$ cat src/rtl/special_reg_unit.sv
// Special-register responder for MTS/MFS: one request in, one response out,
// with the core ID, a free-running cycle counter and scratch registers.
module special_reg_unit #(
  parameter int          NUM_SREG = 8,
  parameter logic [31:0] CORE_ID  = 32'h0000_0001
) (
  input  logic        clk,
  input  logic        rst_n,
  input  logic        req_valid,
  output logic        req_ready,
  input  logic [31:0] req_insn,
  input  logic [31:0] req_wdata,
  output logic        rsp_valid,
  input  logic        rsp_ready,
  output logic [31:0] rsp_rdata,
  output logic        rsp_err,
  output logic [31:0] cycle_cnt
);

  // Handshake: a transfer happens on a rising edge where valid and ready are
  // both high; a request is taken only in IDLE, and the response is held
  // unchanged in RESP until rsp_ready is seen.
  typedef enum logic {S_IDLE, S_RESP} state_e;

  state_e      state_q, state_d;
  logic        accept;
  logic        is_mts, is_mfs, idx_ok, illegal;
  logic [4:0]  idx;
  logic [31:0] rd_val;
  logic [31:0] cnt_q, cnt_d;
  logic [31:0] rdata_q, rdata_d;
  logic        err_q, err_d;
  logic [31:0] sr_val [NUM_SREG];

  assign is_mts  = (req_insn[31:23] == 9'd0) && (req_insn[7:0] == 8'h0D);
  assign is_mfs  = (req_insn[31:23] == 9'd0) && (req_insn[7:0] == 8'h0C);
  assign idx     = req_insn[12:8];
  assign idx_ok  = {27'd0, idx} < 32'(NUM_SREG);
  assign illegal = !(is_mts || is_mfs) || !idx_ok || (is_mts && idx == 5'd0);
  assign accept  = (state_q == S_IDLE) && req_valid;

  // State register
  always_ff @(posedge clk or negedge rst_n) begin
    if (!rst_n) state_q <= S_IDLE;
    else        state_q <= state_d;
  end

  // Next-state logic
  always_comb begin
    state_d = state_q;
    case (state_q)
      S_IDLE: if (req_valid) state_d = S_RESP;
      S_RESP: if (rsp_ready) state_d = S_IDLE;
      default: state_d = S_IDLE;
    endcase
  end

  // Output logic
  always_comb begin
    req_ready = (state_q == S_IDLE);
    rsp_valid = (state_q == S_RESP);
    rsp_rdata = rdata_q;
    rsp_err   = err_q;
    cycle_cnt = cnt_q;
  end

  assign sr_val[0] = CORE_ID;
  assign sr_val[1] = cnt_q;

  genvar g;
  for (g = 2; g < NUM_SREG; g++) begin : g_scratch
    logic [31:0] val_q;
    logic        wr_en;
    assign wr_en = accept && !illegal && is_mts && (idx == 5'(g));
    always_ff @(posedge clk or negedge rst_n) begin
      if (!rst_n)     val_q <= 32'd0;
      else if (wr_en) val_q <= req_wdata;
    end
    assign sr_val[g] = val_q;
  end

  always_comb begin
    rd_val = 32'd0;
    for (int i = 0; i < NUM_SREG; i++) begin
      if (idx == 5'(i)) rd_val = sr_val[i];
    end
  end

  // An MTS to SR1 replaces that cycle's increment.
  always_comb begin
    cnt_d = cnt_q + 32'd1;
    if (accept && !illegal && is_mts && idx == 5'd1) cnt_d = req_wdata;
  end

  always_ff @(posedge clk or negedge rst_n) begin
    if (!rst_n) cnt_q <= 32'd0;
    else        cnt_q <= cnt_d;
  end

  always_comb begin
    rdata_d = rdata_q;
    err_d   = err_q;
    if (accept) begin
      rdata_d = (is_mfs && !illegal) ? rd_val : 32'd0;
      err_d   = illegal;
    end
  end

  always_ff @(posedge clk or negedge rst_n) begin
    if (!rst_n) begin
      rdata_q <= 32'd0;
      err_q   <= 1'b0;
    end else begin
      rdata_q <= rdata_d;
      err_q   <= err_d;
    end
  end

endmodule

$ cat config.mk
export PLATFORM = ihp-sg13g2
export DESIGN_NAME = special_reg_unit
export DESIGN_NICKNAME = d
export VERILOG_FILES = /design/src/rtl/special_reg_unit.sv
export SDC_FILE = /design/constraint.sdc
export NUM_CORES = 1
export LEC_CHECK = 0
export BUFFER_PORTS_ARGS = -buffer_cell sg13g2_buf_2
export CAP_MARGIN = 10
export CELL_PAD_IN_SITES_DETAIL_PLACEMENT = 0
export CELL_PAD_IN_SITES_GLOBAL_PLACEMENT = 2
export CORE_ASPECT_RATIO = 1.1
export CORE_MARGIN = 30
export CORE_UTILIZATION = 46
export DETAILED_ROUTE_END_ITERATION = 10
export PLACE_DENSITY = 0.86
export SLEW_MARGIN = 20
export SYNTH_ARGS = -nofsm -noshare
export SYNTH_HDL_FRONTEND = slang
export SYNTH_SLANG_ARGS = --single-unit
$ cat constraint.sdc
create_clock -name clk -period 2.7 [get_ports clk]
set_clock_uncertainty 0.2 [all_clocks]
set_input_delay 0.54 -clock clk [delete_from_list [all_inputs] [get_ports clk]]
set_output_delay 0.54 -clock clk [all_outputs]
set_load 0.05 [all_outputs]
Word level (Yosys, flattened, before mapping) --
Index checks and enable logic that the tools add are counted.
Word-level totals: output and inout port bits 67, flip-flop bits (word level) 258, input bits 68, word-level logic and storage cells 57
Operators by class: eq/ne operators 9, $add $sub $neg 1, reductions and logical operators 22, bitwise gates (word level) 1, magnitude comparators 1, mux-type cells 13
Operators with widths (number):
- two-way mux 32 bit | 9
- adder 32 x 1 -> 32 bit, second input constant | 1
- equality test 5 x 3 -> 1 bit, second input constant | 4
- equality test 8 x 4 -> 1 bit, second input constant | 2
- logical AND 1 bit | 14
- equality test 5 x 2 -> 1 bit, second input constant | 2
- zero test 9 bit | 1
- equality test 5 x 1 -> 1 bit, second input constant | 1
- zero test 5 bit | 1
- < comparator 5 x 4 -> 1 bit, second input constant | 1
- zero test 1 bit | 3
- logical OR 1 bit | 3
- two-way mux 1 bit | 3
- case mux 1 bit (2 select lines) | 1
- inverter 1 bit | 1

Logic depth before layout (Yosys ltp) --
depth after elaboration 11, gate-level depth with buffers 9, depth with buffers taken out 5

Worst setup path before layout --
OpenSTA, ideal clock, no wires.
path type input to register, start point input port req_insn[4], end point register g_scratch[7].val_q[20], slack 0.816 ns, stages 8, arrival 1.566 ns, path buffers 3, setup time 0.118 ns, cells stage by stage or4_1 nor4_1 and4_1 buf_8 nand4_1 buf_4 buf_8 mux2_1
Between the ends: cells in the longest elaborated chain, start to end 10
Ends and longest elaborated chain:
- start, declared | RTL line 11 | input logic [31:0] req_insn,
- equality test 8 x 4 -> 1 bit (on tied branches) | RTL line 35, 36
- logical AND 1 bit (on tied branches) | RTL line 35, 36
- logical OR 1 bit | RTL line 39 | assign illegal = !(is_mts || is_mfs) || !idx_ok || (is_mts && idx == 5'd0);
- zero test 1 bit | RTL line 39
- logical OR 1 bit (2 in series) | RTL line 39
- zero test 1 bit | RTL line 74 | assign wr_en = accept && !illegal && is_mts && (idx == 5'(g));
- logical AND 1 bit | RTL line 74
- logical AND 1 bit (*) (2 in series) | RTL line 74
- end signal, assigned | RTL line 77 | else if (wr_en) val_q <= req_wdata;
- end, declared | RTL line 72 | logic [31:0] val_q;
Every way passes the cells marked *; elsewhere a longest branch is shown, timed or not. A chain may end at the register's enable or synchronous reset.

Worst setup path in the final report --
start point input port req_insn[9], end point register g_scratch[4].val_q[28]
Between the ends: cells in the longest elaborated chain, start to end 8
Ends and longest elaborated chain:
- < comparator 5 x 4 -> 1 bit | RTL line 38 | assign idx_ok = {27'd0, idx} < 32'(NUM_SREG);
- zero test 1 bit | RTL line 39
- logical OR 1 bit (2 in series) | RTL line 39
- zero test 1 bit | RTL line 74
- logical AND 1 bit (2 in series) | RTL line 74
- logical AND 1 bit (*) | RTL line 74
- end signal, assigned | RTL line 77
- end, declared | RTL line 72
Marked as above.

==> results.txt <==
* Status: finished, final reports clean
- In this run, the number of DRC markers left after iteration 0 of detailed routing was 374.
* Wire length of the first global-routing pass: 70900 um
* Share of layout cells above drive strength 1: 18.0%
- Setup repair after global routing left no endpoint under its margin.
- Setup violations remaining at the end of the flow were counted as 0.
- Total routed wire length on the Metal2 layer: 25000 um
* Maximum number of pins on one net before global-route repair: 9
- In this run the core area contains 60 standard-cell rows.
- Synthesized area per cell: 22.7 um^2
- By area, the combinational part of the netlist is dominated by multiplexers.
- Combinational cells account for 2.3% of the total power.
- Overall global routing resource usage: 8.00%
- Netlist area before placement: 22200 um^2
- After clock tree synthesis, the repair step resized 0 gates.
- Share of total power in sequential cells: 57.5%
- Global routing finished with a remaining overflow of 0.
- Crit end category: flop
- Type of the setup path with the least slack: in -> reg
- Most frequent cells in the layout: 258 x sg13g2_dfrbpq_1, 240 x sg13g2_mux2_1, 147 x sg13g2_buf_2
* Yosys reg bits: 258
- Count of hold-fix buffers inserted at cts: 0
- Synth Warn #: 1
- # fillers: 2457
- Post-synthesis xor/xnor area fraction: 2.03%
- Simple-gate share of the synthesized area: 9.33%
- Data on the critical path is required at its endpoint by 2.68 ns.
- Final worst-path setup slack: 0.376 ns
* Startpoint class of the critical path: primary input
- Max-cap violations in this run came to 0.
* Count of unresolved DRC violations after routing: 0
- Most frequent standard cell in the layout excluding fill and tap cells: sg13g2_dfrbpq_1
- Power density relative to cell area: 356 nW/um^2
* Sum of net half-perimeters after detailed placement: 36000 um
* Clock network fraction of total power: 40.2%
- Slew of the pin with the lowest slew margin: 0.618 ns
- CTS H-tree lvls: 3
- Measured against its own limit, the worst slew margin works out to 75.4%.
- Number of buffers created by CTS: 42
- Via count of the first global-routing pass: 9012
* DRT antenna net count: 0
- Across the placement rows, the number of tap cells is 0.
- No sink is reached through more buffers than the 3 on the longest clock path.
- Along the worst path, the maximum fanout reaches 8.
- Timing analysis after detailed placement gives a worst setup slack of 0.0867 ns.
- Internal power summed over all cells: 7.66 mW
- IR analysis of the VDD net gives a maximum drop of 4.83 mV.
- STA puts the critical path data arrival time at 2.31 ns.
* # diodes: 0
* Switch share: 14.7%
- Switching power summed over all nets: 1.33 mW
- Detail Route Metal3 WL: 21600 um
- After detailed routing, the average wire length per cell comes to 40.4 um.
- Port buffer count: 124
- After synthesis, flip-flops and latches occupy 57.1% of the total area.
- Synth Instances: 977
- Routability-driven placement finished with a final weighted congestion of 0.511.
- Core area: 47400 um^2
- Subtracting the final worst setup slack from the clock period gives 2.32 ns.
- Routed via count: 8157
- In this run the worst hold path is classified as reg -> reg.
- After clock tree synthesis, the setup repair step added 0 buffers.
- The netlist uses 28 different library cells.
- Number of sinks on the clock net: 258
- Dividing the final minimum period by the clock period gives 86.1%.
- Number of vias per cell after detailed routing: 6.91
- Initial core utilization: 46.8%
- Max-fanout violation count: 0
- After detailed routing, the Metal4 layer carries 1100 um of wire.
- Num ports: 135
- Clock tree from TritonCTS: built
* Multiplexer fraction of the synthesized cell area: 19.7%
- Based on the critical path, the design can be clocked at up to 0.430 GHz.
- Static leakage power: 1570 nW
- The count of pins over their slew limit was 0.
- Compared with the post-synthesis result, the final layout area differs by 13.8%.
- In this run the clock root is driven by a sg13g2_buf_8.
- From left edge to right edge, the die measures 269 um.
- Endpoints failing hold: 0
- After detailed routing, the total wire length is 47700 um.
* Area fraction in compound gates after synthesis: 5.63%
- CTS clock-pin slew for the worst setup and hold paths: 0.03 ns
- The first detailed-routing pass ran for 4 iterations.
* Die boundary height: 290 um
- Clock latency on the worst-skew pair, taken at its later pin, is 0.30 ns.
- Synthesized net count: 1045
* Antenna violations before repair: 0
- Post-layout net count: 1243
* Die Outline Area: 78100 um^2
* Final TNS setup: 0 ns
[cell type report]
| cell class | count | area, um^2 | area share (%) |
|---|---|---|---|
| Clock buffer | 50 | 2070 | 8.22 |
| Multi-Input combinational cell | 598 | 8120 | 32.2 |
| Sequential cell | 258 | 12600 | 50.1 |
| Inverter | 10 | 54.4 | 0.216 |
| Timing Repair Buffer | 265 | 2330 | 9.25 |
[flip-flops by register name, indices dropped and copies added (netlist names)]
signal,flops
g_scratch.val_q,192
cycle_cnt,32
rsp_rdata,32
rsp_err,1
rsp_valid,1
[cells in the mapped netlist]
cell / instances / area (um^2)
sg13g2_o21ai_1: 33 / 299
sg13g2_nand3_1: 25 / 227
sg13g2_nor4_2: 1 / 21.8
sg13g2_buf_1: 52 / 377
sg13g2_and4_1: 39 / 566
sg13g2_a22oi_1: 74 / 803
sg13g2_buf_2: 22 / 200
sg13g2_or4_1: 2 / 29.0
sg13g2_nor2b_1: 2 / 18.1
sg13g2_buf_4: 12 / 174
sg13g2_and3_1: 14 / 178
sg13g2_mux2_1: 240 / 4350
sg13g2_a21oi_1: 16 / 145
sg13g2_dfrbpq_1: 258 / 12600
sg13g2_nor2_2: 1 / 10.9
sg13g2_nor3_1: 3 / 27.2
sg13g2_buf_8: 25 / 590
sg13g2_inv_1: 10 / 54.4
sg13g2_nor3_2: 1 / 16.3
sg13g2_nand4_1: 16 / 174
sg13g2_nor2_1: 5 / 36.3
sg13g2_nand2b_1: 19 / 172
sg13g2_and2_1: 10 / 90.7
sg13g2_nor4_1: 3 / 32.7
sg13g2_xor2_1: 4 / 58.1
sg13g2_nand2_1: 62 / 450
sg13g2_xnor2_1: 27 / 392
sg13g2_or4_2: 1 / 16.3
[kinds of logic (layout without fill, tap and decap cells)]
| kind of cell | after synthesis | after routing |
|---|---|---|
| mux | 240 | 240 |
| compound gates | 123 | 123 |
| simple gates | 204 | 204 |
| buf+inv | 121 | 325 |
| flops | 258 | 258 |
| xor+xnor | 31 | 31 |
[metrics by stage]
step | hold WS (ns) | utilization (%) | power, mW | cells | cell area [um^2]
2_1_floorplan | 0.0978 | - | 5.29 | 977 | 22200
3_3_place_gp | 0.0717 | 48.9 | 5.42 | 1131 | 23100
3_5_place_dp | 0.0750 | 48.9 | 5.42 | 1131 | 23100
4_1_cts | 0.0820 | 53.3 | 9.00 | 1181 | 25200
5_1_grt | 0.0956 | 53.3 | 9.15 | 1181 | 25200
6_report | 0.0803 | 53.3 | 8.99 | 1181 | 25200
[final timing paths]
kind / slack (ns) / cells after the start / startpoint / endpoint
worst min-delay path: 0.08 / 2 / rsp_rdata[29] / rsp_rdata[29]
max in group asynchronous: 1.27 / 4 / rst_n / g_scratch[5].val_q[26]
worst min register to register: 0.08 / 2 / rsp_rdata[29] / rsp_rdata[29]
worst max register to register: 0.55 / 6 / rsp_valid / g_scratch[4].val_q[28]
worst max-delay path: 0.38 / 6 / req_insn[9] / g_scratch[4].val_q[28]
min in group asynchronous: 0.40 / 2 / rst_n / rsp_rdata[10]
[power groups by stage]
stage / Combinational, mW / Sequential, mW / Clock, mW
3_5_place_dp: 0.208 / 5.21 / 0
3_3_place_gp: 0.205 / 5.21 / 0
6_report: 0.207 / 5.17 / 3.61
5_1_grt: 0.226 / 5.17 / 3.75
2_1_floorplan: 0.0722 / 5.22 / 0
4_1_cts: 0.208 / 5.17 / 3.62
[worst max-delay path, cell delays in order]
cell and delay (ns):
sg13g2_buf_2 0.12, sg13g2_nor2_1 0.33, sg13g2_and3_1 0.30, sg13g2_nand3_1 0.55, sg13g2_buf_2 0.30, sg13g2_mux2_1 0.17
[routing by layer]
layer | vias to the layer above | part of all wire, % | global-route usage (%)
Metal5 | - | 0.059 | 0
Metal4 | 5 | 2.3 | 0
Metal3 | 121 | 45 | 13.0
Metal2 | 3906 | 52 | 19.7
Metal1 | 4125 | - | -
Power figures use the tool's default switching activity.
